### config.mk
export PLATFORM = ihp-sg13g2
export DESIGN_NAME = seq_shift_add_mul_flat
export DESIGN_NICKNAME = d
export VERILOG_FILES = /design/src/rtl/seq_mul_pkg.sv /design/src/rtl/seq_shift_add_mul_if.sv /design/src/rtl/cla_adder16.sv /design/src/rtl/seq_shift_add_mul.sv /design/src/flat_wrapper.sv
export SDC_FILE = /design/constraint.sdc
export NUM_CORES = 1
export LEC_CHECK = 0
export ABC_AREA = 1
export BUFFER_PORTS_ARGS = -buffer_cell sg13g2_buf_4
export CORE_UTILIZATION = 59
export DETAILED_ROUTE_END_ITERATION = 8
export PLACE_DENSITY = 0.82
export SYNTH_ARGS = -nofsm -noshare
export SYNTH_HDL_FRONTEND = slang
export SYNTH_SLANG_ARGS = --single-unit
### constraint.sdc
create_clock -name clk -period 2.6 [get_ports clk]
set_clock_uncertainty 0.15 [all_clocks]
set_input_delay 0.52 -clock clk [delete_from_list [all_inputs] [get_ports clk]]
set_output_delay 0.52 -clock clk [all_outputs]
set_load 0.01 [all_outputs]
### src/rtl/seq_mul_pkg.sv
// Shared types and sizing constants for the sequential shift-and-add multiplier.
package seq_mul_pkg;

  typedef enum logic [1:0] {IDLE, RUN, DONE} state_t;

  localparam int W_DEFAULT = 8;
  localparam int P_W       = 2 * W_DEFAULT;

endpackage

### src/rtl/seq_shift_add_mul_if.sv
// Operand/result valid-ready bundle for the sequential multiplier.
// master drives operands and consumes the product; slave is the multiplier.
import seq_mul_pkg::*;

interface seq_shift_add_mul_if #(parameter int W = W_DEFAULT);

  logic             in_valid;
  logic             in_ready;
  logic [W-1:0]     a;
  logic [W-1:0]     b;
  logic             out_valid;
  logic             out_ready;
  logic [2*W-1:0]   o;

  modport master (
    output in_valid, a, b, out_ready,
    input  in_ready, out_valid, o
  );

  modport slave (
    input  in_valid, a, b, out_ready,
    output in_ready, out_valid, o
  );

endinterface

### src/rtl/cla_adder16.sv
// Combinational 16-bit carry-lookahead adder: four 4-bit lookahead groups
// whose group generate/propagate feed a second lookahead level.
module cla_adder16 (
  input  logic [15:0] x,
  input  logic [15:0] y,
  input  logic        cin,
  output logic [15:0] sum
);

  logic [15:0] g;
  logic [15:0] p;
  logic [15:0] c;
  logic [3:0]  gg;
  logic [3:0]  pg;
  logic [3:0]  gc;

  assign g = x & y;
  assign p = x ^ y;

  // Group generate and propagate for each 4-bit slice
  always_comb begin
    gg = '0;
    pg = '0;
    for (int k = 0; k < 4; k++) begin
      int bs;
      bs = 4 * k;
      gg[k] = g[bs+3] | (p[bs+3] & g[bs+2]) | (p[bs+3] & p[bs+2] & g[bs+1]) |
              (p[bs+3] & p[bs+2] & p[bs+1] & g[bs]);
      pg[k] = &p[bs +: 4];
    end
  end

  // Second-level lookahead: carry into each group straight from cin
  always_comb begin
    gc    = '0;
    gc[0] = cin;
    gc[1] = gg[0] | (pg[0] & cin);
    gc[2] = gg[1] | (pg[1] & gg[0]) | (pg[1] & pg[0] & cin);
    gc[3] = gg[2] | (pg[2] & gg[1]) | (pg[2] & pg[1] & gg[0]) |
            (pg[2] & pg[1] & pg[0] & cin);
  end

  // In-group lookahead carries from each group's carry-in
  always_comb begin
    c = '0;
    for (int k = 0; k < 4; k++) begin
      int bs;
      bs = 4 * k;
      c[bs]   = gc[k];
      c[bs+1] = g[bs] | (p[bs] & gc[k]);
      c[bs+2] = g[bs+1] | (p[bs+1] & g[bs]) | (p[bs+1] & p[bs] & gc[k]);
      c[bs+3] = g[bs+2] | (p[bs+2] & g[bs+1]) | (p[bs+2] & p[bs+1] & g[bs]) |
                (p[bs+2] & p[bs+1] & p[bs] & gc[k]);
    end
  end

  assign sum = p ^ c;

endmodule

### src/rtl/seq_shift_add_mul.sv
// Sequential unsigned W x W -> 2W multiplier using shift-and-add through a
// 16-bit carry-lookahead adder, with valid/ready on operands and product.
// Optional macro SEQ_MUL_EARLY_TERM_EN: finish as soon as the remaining
// multiplier bits are all zero (and skip RUN entirely when b is zero).
module seq_shift_add_mul
  import seq_mul_pkg::*;
#(
  parameter int W = W_DEFAULT
) (
  input logic              clk,
  input logic              rst,
  seq_shift_add_mul_if.slave bus
);

  localparam int P  = 2 * W;
  localparam int CW = $clog2(W) + 1;

  state_t         state;
  state_t         next_state;
  logic [P-1:0]   acc;
  logic [P-1:0]   mcand;
  logic [P-1:0]   prod;
  logic [W-1:0]   mplier;
  logic [CW-1:0]  cnt;
  logic [15:0]    add_x;
  logic [15:0]    add_y;
  logic [15:0]    add_sum;
  logic [P-1:0]   acc_next;
  logic           last_iter;
  logic           zero_b;
  logic           in_ready;
  logic           out_valid;

  // The adder sees the running accumulator and the shifted multiplicand
  assign add_x = 16'(acc);
  assign add_y = 16'(mcand);

  cla_adder16 u_adder (
    .x   (add_x),
    .y   (add_y),
    .cin (1'b0),
    .sum (add_sum)
  );

  assign acc_next = mplier[0] ? P'(add_sum) : acc;

`ifdef SEQ_MUL_EARLY_TERM_EN
  assign last_iter = (cnt == CW'(W - 1)) || ((mplier >> 1) == '0);
  assign zero_b    = (bus.b == '0);
`else
  assign last_iter = (cnt == CW'(W - 1));
  assign zero_b    = 1'b0;
`endif

  assign bus.in_ready  = in_ready;
  assign bus.out_valid = out_valid;
  assign bus.o         = prod;

  // State register
  always_ff @(posedge clk) begin
    if (rst) begin
      state <= IDLE;
    end else begin
      state <= next_state;
    end
  end

  // Next-state and handshake outputs derived from the current state
  always_comb begin
    next_state = state;
    in_ready   = 1'b0;
    out_valid  = 1'b0;
    case (state)
      IDLE: begin
        in_ready = 1'b1;
        if (bus.in_valid) begin
          next_state = zero_b ? DONE : RUN;
        end
      end
      RUN: begin
        if (last_iter) begin
          next_state = DONE;
        end
      end
      DONE: begin
        out_valid = 1'b1;
        if (bus.out_ready) begin
          next_state = IDLE;
        end
      end
      default: next_state = IDLE;
    endcase
  end

  // Datapath: load operands on accept, shift/accumulate in RUN, latch product on the last step
  always_ff @(posedge clk) begin
    if (rst) begin
      acc    <= '0;
      mcand  <= '0;
      mplier <= '0;
      cnt    <= '0;
      prod   <= '0;
    end else begin
      case (state)
        IDLE: begin
          if (bus.in_valid) begin
            mcand  <= P'(bus.a);
            mplier <= bus.b;
            acc    <= '0;
            cnt    <= '0;
            if (zero_b) begin
              prod <= '0;
            end
          end
        end
        RUN: begin
          acc    <= acc_next;
          mcand  <= mcand << 1;
          mplier <= mplier >> 1;
          cnt    <= cnt + CW'(1);
          if (last_iter) begin
            prod <= acc_next;
          end
        end
        default: ;
      endcase
    end
  end

endmodule

### src/flat_wrapper.sv
// flat-port wrapper written by rule: the top's interface ports become plain ports
module seq_shift_add_mul_flat import seq_mul_pkg::*;
#(
  parameter int W = W_DEFAULT
)
  (clk, rst, bus_in_valid, bus_a, bus_b, bus_out_ready, bus_in_ready, bus_out_valid, bus_o);
  seq_shift_add_mul_if #(.W(W)) bus_i ();
  input logic clk;
  input logic rst;
  input wire logic [$bits(bus_i.in_valid)-1:0] bus_in_valid;
  input wire logic [$bits(bus_i.a)-1:0] bus_a;
  input wire logic [$bits(bus_i.b)-1:0] bus_b;
  input wire logic [$bits(bus_i.out_ready)-1:0] bus_out_ready;
  output wire logic [$bits(bus_i.in_ready)-1:0] bus_in_ready;
  output wire logic [$bits(bus_i.out_valid)-1:0] bus_out_valid;
  output wire logic [$bits(bus_i.o)-1:0] bus_o;
  assign bus_i.in_valid = bus_in_valid;
  assign bus_i.a = bus_a;
  assign bus_i.b = bus_b;
  assign bus_i.out_ready = bus_out_ready;
  assign bus_in_ready = bus_i.in_ready;
  assign bus_out_valid = bus_i.out_valid;
  assign bus_o = bus_i.o;
  seq_shift_add_mul #(.W(W)) u_core (.clk(clk), .rst(rst), .bus(bus_i));
endmodule
==> results of run 1 <==
## registers in the layout, summed over array words and instances (netlist names)
register	cells
u_core.add_y	16
u_core.bus.o	16
u_core.state	2
u_core.mplier	8
u_core.cnt	4
u_core.acc	16
## critical path, delay by kind of cell, from the launching register on
kind,cells,cell delay (ns)
simple gates,24,1.49
flops,1,0.22
compound gates,2,0.25
## final cells by class
type / instances / area (um^2) / share of cell area, %
tie cells: 62 / 450 / 6.06
flip-flops and latches: 62 / 3040 / 40.9
inverters: 17 / 92.5 / 1.25
multi-input cells: 293 / 2680 / 36.0
repair buffers: 69 / 769 / 10.4
clock inverters: 2 / 10.9 / 0.147
clock buffers: 17 / 392 / 5.27
## how the worst max path moves through the flow
stage / from / endpoint / slack [ns] / cells after the start
2_1_floorplan: u_core.acc[0]$_SDFFE_PP0P_ / u_core.acc[15]$_SDFFE_PP0P_ / 0.65 / 26
3_3_place_gp: u_core.acc[0]$_SDFFE_PP0P_ / u_core.acc[15]$_SDFFE_PP0P_ / 0.53 / 26
6_report: u_core.add_y[0]$_SDFFE_PP0P_ / u_core.acc[15]$_SDFFE_PP0P_ / 0.35 / 26
4_1_cts: u_core.add_y[0]$_SDFFE_PP0P_ / u_core.acc[15]$_SDFFE_PP0P_ / 0.37 / 26
5_1_grt: u_core.add_y[0]$_SDFFE_PP0P_ / u_core.acc[15]$_SDFFE_PP0P_ / 0.15 / 26
3_5_place_dp: u_core.add_y[0]$_SDFFE_PP0P_ / u_core.acc[15]$_SDFFE_PP0P_ / 0.38 / 26
## stage by stage
stage / setup WS, ns / util (%)
after floorplan: 0.647 / -
after global placement: 0.526 / 71.3
after detailed placement: 0.380 / 71.3
after CTS: 0.365 / 75.4
after global routing: 0.149 / 75.4
final: 0.354 / 75.4
## cells in the final DEF, fill, tap and decap left out, drive strengths merged
master and instances:
a21oi 68, a22oi 12, and3 1, buf 86
dfrbpq 62, inv 19, nand2 76, nand2b 15
nand3 9, nand4 1, nor2 23, nor2b 16
nor3 4, nor4 1, o21ai 43, or2 4
tiehi 62, xnor2 8, xor2 12
## cells by family (layout without fill, tap and decap cells)
kind of cell,count (synthesis),after routing,share of synthesized area [%]
buffers and inverters,42,105,4.71
other,1,62,0.121
AND/OR/NAND/NOR,150,150,20.8
flip-flops,62,62,50.6
XOR/XNOR,20,20,4.83
AO/OA/AOI/OAI,123,123,18.9
## where the power goes
group	internal (mW)	switching [mW]	total, mW
registers	1.33	0.0198	1.35
clock network	0.465	0.266	0.731
logic	0.0637	0.0907	0.155
total	1.86	0.376	2.23
## layer usage
layer | global-route usage [%] | routed length [um] | vias to the layer above
Metal5 | 0 | 0 | -
Metal4 | 0 | 308 | 0
Metal3 | 11.4 | 3960 | 60
Metal2 | 22.8 | 6140 | 1287
Metal1 | - | - | 1569
==> results.sh, run 1 <==
export IMPL_cpPeakStageDelay_ns=0.22
export IMPL_ant_nets=0
export IMPL_fp_dieW_um=136
export IMPL_grt_max_degree=17
export IMPL_avgSynthCellArea_um2=15.1
export IMPL_ctsResizeCount=0
export IMPL_clock_latency_ns=0.33
export IMPL_area_growth_pct=23.7
export IMPL_place_congestion=0.482
export IMPL_final_instance_count_excl_fill=522
export IMPL_rsz0062_at_grt="false"
export IMPL_p_per_area_nw_per_um2=301
export IMPL_cts_made_buffers=17
export IMPL_hold_path_class="reg2reg"
export IMPL_hold_viol=0
export IMPL_worstHoldEndpoint="u_core.bus.o[0]$_SDFFE_PP0P_"
export IMPL_hold_path_cell_count=2
export IMPL_grt_ovfl_total=0
export IMPL_synth_area_um2=6010
export IMPL_die_height_um=136
export IMPL_rr_startpoint="u_core.add_y[0]$_SDFFE_PP0P_"
export IMPL_yosys_top_cells_count="68 x a21oi_1, 62 x dfrbpq_1, 61 x nand2_1, 43 x o21ai_1, 23 x buf_1"
export IMPL_ys_warn_count=1
export IMPL_fmax_mhz=445
export IMPL_cts_tree="done"
export IMPL_start_kind="flip-flop"
export IMPL_drt_vias_per_instance=5.59
export IMPL_ys_flop_type="dfrbpq_1"
export IMPL_slowest_stage="dfrbpq_1"
export IMPL_relSlewSlack_pct=89.2
export IMPL_worstMarginPinSlew_ns=0.272
export IMPL_grt_pass1_vias=2816
export IMPL_clockRootBuffer="buf_4"
export IMPL_postSynthCellCount=398
export IMPL_p_total_mw=2.23
export IMPL_io_pins=38
export IMPL_drt_iter0_markers=173
export IMPL_period_minus_slack_ns=2.25
export IMPL_antenna_cells=0
export IMPL_io_buffers=37
export IMPL_vias=2916
export IMPL_placed_area_um2=7030
export IMPL_taps=0
export IMPL_cts_hold_buffers_added=0
export IMPL_drive_gt1_share_pct=13.8
export IMPL_leakage_nw=200
export IMPL_wl_per_cell_um=19.9
export IMPL_path_common_cell="nand2_2"
export IMPL_initial_utilization_pct=60.9
export IMPL_h_tree_depth=4
export IMPL_violations="max-fanout violations"
export IMPL_placedCellCount=503
export IMPL_outcome="finished, violations left"
export IMPL_path_clk_slew_ns=0.03
export IMPL_ir_drop_uv=4350
export IMPL_cp_required_ns=2.65
export IMPL_yosysTopAreaCell="dfrbpq_1"
export IMPL_firstDrtPassIters=4
export IMPL_dieArea_um2=18500
export IMPL_r2r_slack_ns=0.35
export IMPL_whs_ns=0.159
export IMPL_cts_setup_buffers=0
export IMPL_final_max_slew_viol_count=0
export IMPL_setup_viol=0
export IMPL_cap_violations=0
export IMPL_dpl_hpwl_mm=8.11
export IMPL_drc=0
export IMPL_ys_seq_area_share_pct=50.6
export IMPL_endpoint_kind="flip-flop"
export IMPL_reg2reg_depth=26
export IMPL_clock_path_buffers=2
export IMPL_fin_crit_sh_pct=86.4
export IMPL_core_area_um2=9860
export IMPL_crit_type="reg2reg"
export IMPL_drv_fanout=1
export IMPL_fp_row_count=26
export IMPL_worst_path_max_fanout=4
export IMPL_grt_pass1_wl_mm=16.9
export IMPL_synth_cell_types=24
export IMPL_rr_endpoint="u_core.acc[15]$_SDFFE_PP0P_"
export IMPL_hold_path_startpoint="u_core.bus.o[0]$_SDFFE_PP0P_"
export IMPL_n_fill_cell=429
export IMPL_num_nets_final=542
export IMPL_fin_area_um2=7430
export IMPL_fin_setup_tns_ns=0
export IMPL_clock_sinks=62
export IMPL_ys_ff_latch=62
export IMPL_synth_top_area_share_pct=50.6
export IMPL_cp_arrival_ns=2.30
export IMPL_yosysMostFrequentCell="a21oi_1"
export IMPL_grtUsageTotal_pct=8.21
export IMPL_synth_top_cells_by_area="dfrbpq_1 51%, a21oi_1 10%, nand2_1 7.4%"
export IMPL_wl_mm=10.4
export IMPL_antenna_found_initial=0
Note: power is estimated with default switching activity, not from simulation.
==> inputs of run 2 (changes only) <==
--- a/config.mk
+++ b/config.mk
@@ -9,5 +9,7 @@
 export BUFFER_PORTS_ARGS = -buffer_cell sg13g2_buf_4
-export CORE_UTILIZATION = 59
+export CORE_UTILIZATION = 60
+export CTS_BUF_LIST = sg13g2_buf_8
 export DETAILED_ROUTE_END_ITERATION = 8
-export PLACE_DENSITY = 0.82
+export HOLD_SLACK_MARGIN = 0.06
+export PLACE_DENSITY = 0.84
 export SYNTH_ARGS = -nofsm -noshare
--- a/constraint.sdc
+++ b/constraint.sdc
@@ -4,2 +4,2 @@
 set_output_delay 0.52 -clock clk [all_outputs]
-set_load 0.01 [all_outputs]
+set_load 0.005 [all_outputs]
==> run 2 against run 1 <==
Effect of this change:
- maximum frequency fell by 0.44%
- critical path type unchanged
- register-to-register slack barely moved
- worst hold slack improved by 0.0044 ns
- the run still ends with max-fanout violations unresolved
- first-iteration DRC count rose by 16%
- non-clock buffer count rose by 1
- largest cell class unchanged
- highest routed layer is now Metal5
- power barely moved
- global-route usage barely moved
- final area rose by 0.22%
==> results.sh, run 2 (same netlist as run 1, synthesis figures left out) <==
export IMPL_layout_commonest_cell="a21oi_1"
export IMPL_clockRootBuffer="buf_8"
export IMPL_endpoint_kind="flip-flop"
export IMPL_initial_utilization_pct=61.5
export IMPL_die_height_um=135
export IMPL_cap_violations=0
export IMPL_fmax_mhz=443
export IMPL_ant_nets=0
export IMPL_fin_setup_tns_ns=0
export IMPL_grt_ovfl_total=0
export IMPL_cts_hold_buffers_added=0
export IMPL_whs_ns=0.163
export IMPL_fp_dieW_um=135
export IMPL_cts_tree="done"
export IMPL_final_instance_count_excl_fill=523
export IMPL_placed_area_um2=7030
export IMPL_internal_power_mw=1.87
export IMPL_p_comb_share_pct=6.9
export IMPL_period_minus_slack_ns=2.26
export IMPL_clock_sinks=62
export IMPL_path_clk_slew_ns=0.03
export IMPL_leakage_nw=188
export IMPL_num_nets_final=543
export IMPL_fin_crit_sh_pct=86.8
export IMPL_grt_pass1_vias=2796
export IMPL_drt_vias_per_instance=5.47
export IMPL_place_congestion=0.471
export IMPL_antenna_cells=0
export IMPL_drive_gt1_share_pct=13.8
export IMPL_final_cell_mix="68 x a21oi_1, 62 x dfrbpq_1, 62 x tiehi"
export IMPL_rsz0062_at_grt="false"
export IMPL_drc=0
export IMPL_cpPeakStageDelay_ns=0.21
export IMPL_ir_drop_uv=2010
export IMPL_placedCellCount=504
export IMPL_antenna_found_initial=0
export IMPL_h_tree_depth=4
export IMPL_cp_required_ns=2.55
export IMPL_dpl_hpwl_mm=7.70
export IMPL_hold_viol=0
export IMPL_p_sw_uw=364
export IMPL_drt_iter0_markers=200
export IMPL_clock_path_buffers=2
export IMPL_cts_setup_buffers=0
export IMPL_switching_share_pct=16.3
export IMPL_worstMarginPinSlew_ns=0.310
export IMPL_setup_viol=0
export IMPL_violations="max-fanout violations"
export IMPL_wl_mm=10.0
export IMPL_final_max_slew_viol_count=0
export IMPL_p_seq_share_pct=60.4
export IMPL_outcome="finished, violations left"
export IMPL_path_common_cell="nand2_2"
export IMPL_io_pins=38
export IMPL_p_total_mw=2.23
export IMPL_drv_fanout=1
export IMPL_taps=0
export IMPL_setup_ws_ns=0.344
export IMPL_p_per_area_nw_per_um2=300
export IMPL_cts_made_buffers=17
export IMPL_grtUsageTotal_pct=8.17
export IMPL_grt_pass1_wl_mm=16.6
export IMPL_post_place_ws_ns=0.447
export IMPL_start_kind="flip-flop"
export IMPL_slowest_stage="dfrbpq_1"
export IMPL_n_fill_cell=455
export IMPL_dieArea_um2=18200
export IMPL_clkPwrFrac_pct=32.7
export IMPL_fin_area_um2=7450
export IMPL_hold_path_class="reg2reg"
export IMPL_fp_row_count=26
export IMPL_grt_max_degree=17
export IMPL_cp_arrival_ns=2.20
export IMPL_wl_per_cell_um=19.2
export IMPL_relSlewSlack_pct=87.6
export IMPL_io_buffers=37
export IMPL_core_area_um2=9770
export IMPL_vias=2860
export IMPL_ctsResizeCount=0
export IMPL_clock_latency_ns=0.22
export IMPL_crit_type="reg2reg"
export IMPL_area_growth_pct=24.0
export IMPL_worst_path_max_fanout=4
export IMPL_finish_utilization_pct=76.3
export IMPL_firstDrtPassIters=4
run 2: final cells by class:
class	instances	area [um^2]	area share, %
Sequential cell	62	3040	40.8
Multi-Input combinational cell	293	2680	36.0
Timing Repair Buffer	70	777	10.4
Tie cell	62	450	6.04
Clock buffer	17	401	5.38
Inverter	17	92.5	1.24
Clock inverter	2	10.9	0.146
run 2: path summary, 6_finish.rpt:
kind,depth (start not counted),startpoint,to,slack [ns]
setup / recovery,25,u_core.add_y[0]$_SDFFE_PP0P_,u_core.acc[14]$_SDFFE_PP0P_,0.34
hold / removal,2,u_core.bus.o[0]$_SDFFE_PP0P_,u_core.bus.o[0]$_SDFFE_PP0P_,0.16
setup reg to reg,25,u_core.add_y[0]$_SDFFE_PP0P_,u_core.acc[14]$_SDFFE_PP0P_,0.34
hold reg to reg,2,u_core.bus.o[0]$_SDFFE_PP0P_,u_core.bus.o[0]$_SDFFE_PP0P_,0.16
run 2: power by group through the flow:
| stage | registers (mW) | clock network (mW) | logic, mW |
|---|---|---|---|
| 2_1_floorplan | 1.35 | 0 | 0.110 |
| 3_5_place_dp | 1.36 | 0 | 0.150 |
| 4_1_cts | 1.35 | 0.744 | 0.152 |
| 5_1_grt | 1.35 | 0.786 | 0.172 |
| 3_3_place_gp | 1.36 | 0 | 0.147 |
| 6_report | 1.35 | 0.730 | 0.154 |
run 2: critical path: cells and delay by family, from the launching register on:
| kind | cells | cell delay (ns) |
|---|---|---|
| flops | 1 | 0.21 |
| compound gates | 3 | 0.28 |
| simple gates | 21 | 1.37 |
| xor+xnor | 1 | 0.12 |
run 2: routing by layer:
metal | up-vias | track usage [%] | wire [um]
Metal5 | - | 0 | 33
Metal4 | 4 | 0.208 | 315
Metal3 | 71 | 11.6 | 3920
Metal2 | 1213 | 22.2 | 5770
Metal1 | 1572 | - | -
==> inputs of run 3 (changes only) <==
- CORE_MARGIN: not set -> 18
==> run 3 against run 2 <==
Effect of this change:
- the run still ends with max-fanout violations unresolved
- power grew 0.18%
- combinational power is essentially flat
- clock power grew 0.7%
- setup slack gained 0.052 ns
- cell count shrank 0.19%
- global-route usage grew 0.13 points
- sequential power is essentially flat
- critical endpoint is now u_core.acc[15]$_SDFFE_PP0P_
==> results.sh, run 3 (same netlist as run 1, synthesis figures left out) <==
export IMPL_clock_sinks=62
export IMPL_io_buffers=37
export IMPL_period_minus_slack_ns=2.20
export IMPL_p_total_mw=2.24
export IMPL_drv_fanout=1
export IMPL_cts_made_buffers=17
export IMPL_critPathBufInv=0
export IMPL_wl_mm=10.2
export IMPL_p_per_area_nw_per_um2=301
export IMPL_area_growth_pct=23.9
export IMPL_n_fill_cell=456
export IMPL_drt_iter0_markers=203
export IMPL_fmax_mhz=454
export IMPL_fp_row_count=26
export IMPL_grt_pass1_vias=2864
export IMPL_ant_nets=0
export IMPL_cts_tree="done"
export IMPL_slowest_stage="dfrbpq_1"
export IMPL_clock_path_buffers=2
export IMPL_fp_dieW_um=136
export IMPL_taps=0
export IMPL_dieArea_um2=18500
export IMPL_ctsResizeCount=0
export IMPL_whs_ns=0.158
export IMPL_io_pins=38
export IMPL_grt_ovfl_total=0
export IMPL_crit_type="reg2reg"
export IMPL_cp_arrival_ns=2.15
export IMPL_clockRootBuffer="buf_8"
export IMPL_setup_ws_ns=0.395
export IMPL_h_tree_depth=4
export IMPL_fin_area_um2=7440
export IMPL_hold_path_class="reg2reg"
export IMPL_leakage_nw=187
export IMPL_path_common_cell="nand2_2"
export IMPL_clock_latency_ns=0.22
export IMPL_cts_setup_buffers=0
export IMPL_final_instance_count_excl_fill=522
export IMPL_register_area_um2=3040
export IMPL_final_cell_mix="68 x a21oi_1, 62 x dfrbpq_1, 62 x tiehi"
export IMPL_vias=2882
export IMPL_drt_vias_per_instance=5.52
export IMPL_final_max_slew_viol_count=0
export IMPL_dpl_hpwl_mm=7.89
export IMPL_worst_path_max_fanout=4
export IMPL_rsz0062_at_grt="false"
export IMPL_cpPeakStageDelay_ns=0.21
export IMPL_cp_required_ns=2.55
export IMPL_die_height_um=136
export IMPL_num_nets_final=542
export IMPL_outcome="finished, violations left"
export IMPL_cts_hold_buffers_added=0
export IMPL_worstMarginPinSlew_ns=0.278
export IMPL_start_kind="flip-flop"
export IMPL_crit_family="simple AND/OR/NAND/NOR gates"
export IMPL_setup_viol=0
export IMPL_grt_pass1_wl_mm=16.9
export IMPL_antenna_found_initial=0
export IMPL_post_place_ws_ns=0.437
export IMPL_antenna_cells=0
export IMPL_drive_gt1_share_pct=13.8
export IMPL_ir_drop_uv=5240
export IMPL_fin_crit_sh_pct=84.8
export IMPL_endpoint_kind="flip-flop"
export IMPL_layout_commonest_cell="a21oi_1"
export IMPL_cap_violations=0
export IMPL_core_area_um2=9770
export IMPL_relSlewSlack_pct=88.9
export IMPL_finish_utilization_pct=76.2
export IMPL_violations="max-fanout violations"
export IMPL_multiInputGateArea_um2=2680
export IMPL_grt_max_degree=17
export IMPL_initial_utilization_pct=61.5
export IMPL_hold_viol=0
export IMPL_fin_setup_tns_ns=0
export IMPL_wl_per_cell_um=19.5
export IMPL_placed_area_um2=7030
export IMPL_drc=0
export IMPL_placedCellCount=503
export IMPL_firstDrtPassIters=7
export IMPL_r2r_slack_ns=0.40
export IMPL_grtUsageTotal_pct=8.31
export IMPL_path_clk_slew_ns=0.03
export IMPL_place_congestion=0.473
-- run 3: changes by cell type in the layout (fill, tap and decap cells not counted), sizes merged --
cell / delta
buf: -1
-- run 3: layout make-up --
| class | count | area share (%) |
|---|---|---|
| Sequential cell | 62 | 40.8 |
| Multi-Input combinational cell | 293 | 36.0 |
| Timing Repair Buffer | 69 | 10.3 |
| Tie cell | 62 | 6.05 |
| Clock buffer | 17 | 5.39 |
| Inverter | 17 | 1.24 |
| Clock inverter | 2 | 0.146 |
-- run 3: layer usage --
metal	routed length (um)	vias to the layer above	track usage [%]	part of all wire, %
Metal5	0	-	0	0
Metal4	353	0	0.0515	3.5
Metal3	3880	71	11.6	38
Metal2	5930	1246	23.0	58
Metal1	-	1565	-	-
-- run 3: worst paths after layout --
check | cells past startpoint | from | end
worst min-delay path | 2 | u_core.cnt[3]$_SDFFE_PP0P_ | u_core.cnt[3]$_SDFFE_PP0P_
worst max-delay path | 26 | u_core.add_y[0]$_SDFFE_PP0P_ | u_core.acc[15]$_SDFFE_PP0P_
worst max register to register | 26 | u_core.add_y[0]$_SDFFE_PP0P_ | u_core.acc[15]$_SDFFE_PP0P_
worst min register to register | 2 | u_core.cnt[3]$_SDFFE_PP0P_ | u_core.cnt[3]$_SDFFE_PP0P_
-- run 3: power breakdown --
| part | switching, mW | internal [mW] |
|---|---|---|
| clock | 0.259 | 0.476 |
| sequential | 0.0185 | 1.33 |
| combinational | 0.0902 | 0.0637 |
-- run 3: worst register-to-register path, stage delays in order, from the launching register on --
cell and delay (ns):
dfrbpq_1 0.21, nand2_2 0.07, o21ai_1 0.16, nand2_1 0.09, nand2_2 0.06, nand2_2 0.05, nand2_2 0.05, nand2_2 0.05
nand2_2 0.04, nand2_2 0.05, nand2_2 0.04, nand2_2 0.05, nand3_1 0.05, nand3_1 0.12, nand3_1 0.09, nand3_1 0.09
nand2_2 0.06, nand2_2 0.05, nand2_2 0.04, nand2_2 0.05, nand3_1 0.06, nand2_2 0.06, nand2_2 0.04, nand3_1 0.07
nand2_1 0.07, nand3_1 0.09, a21oi_1 0.07
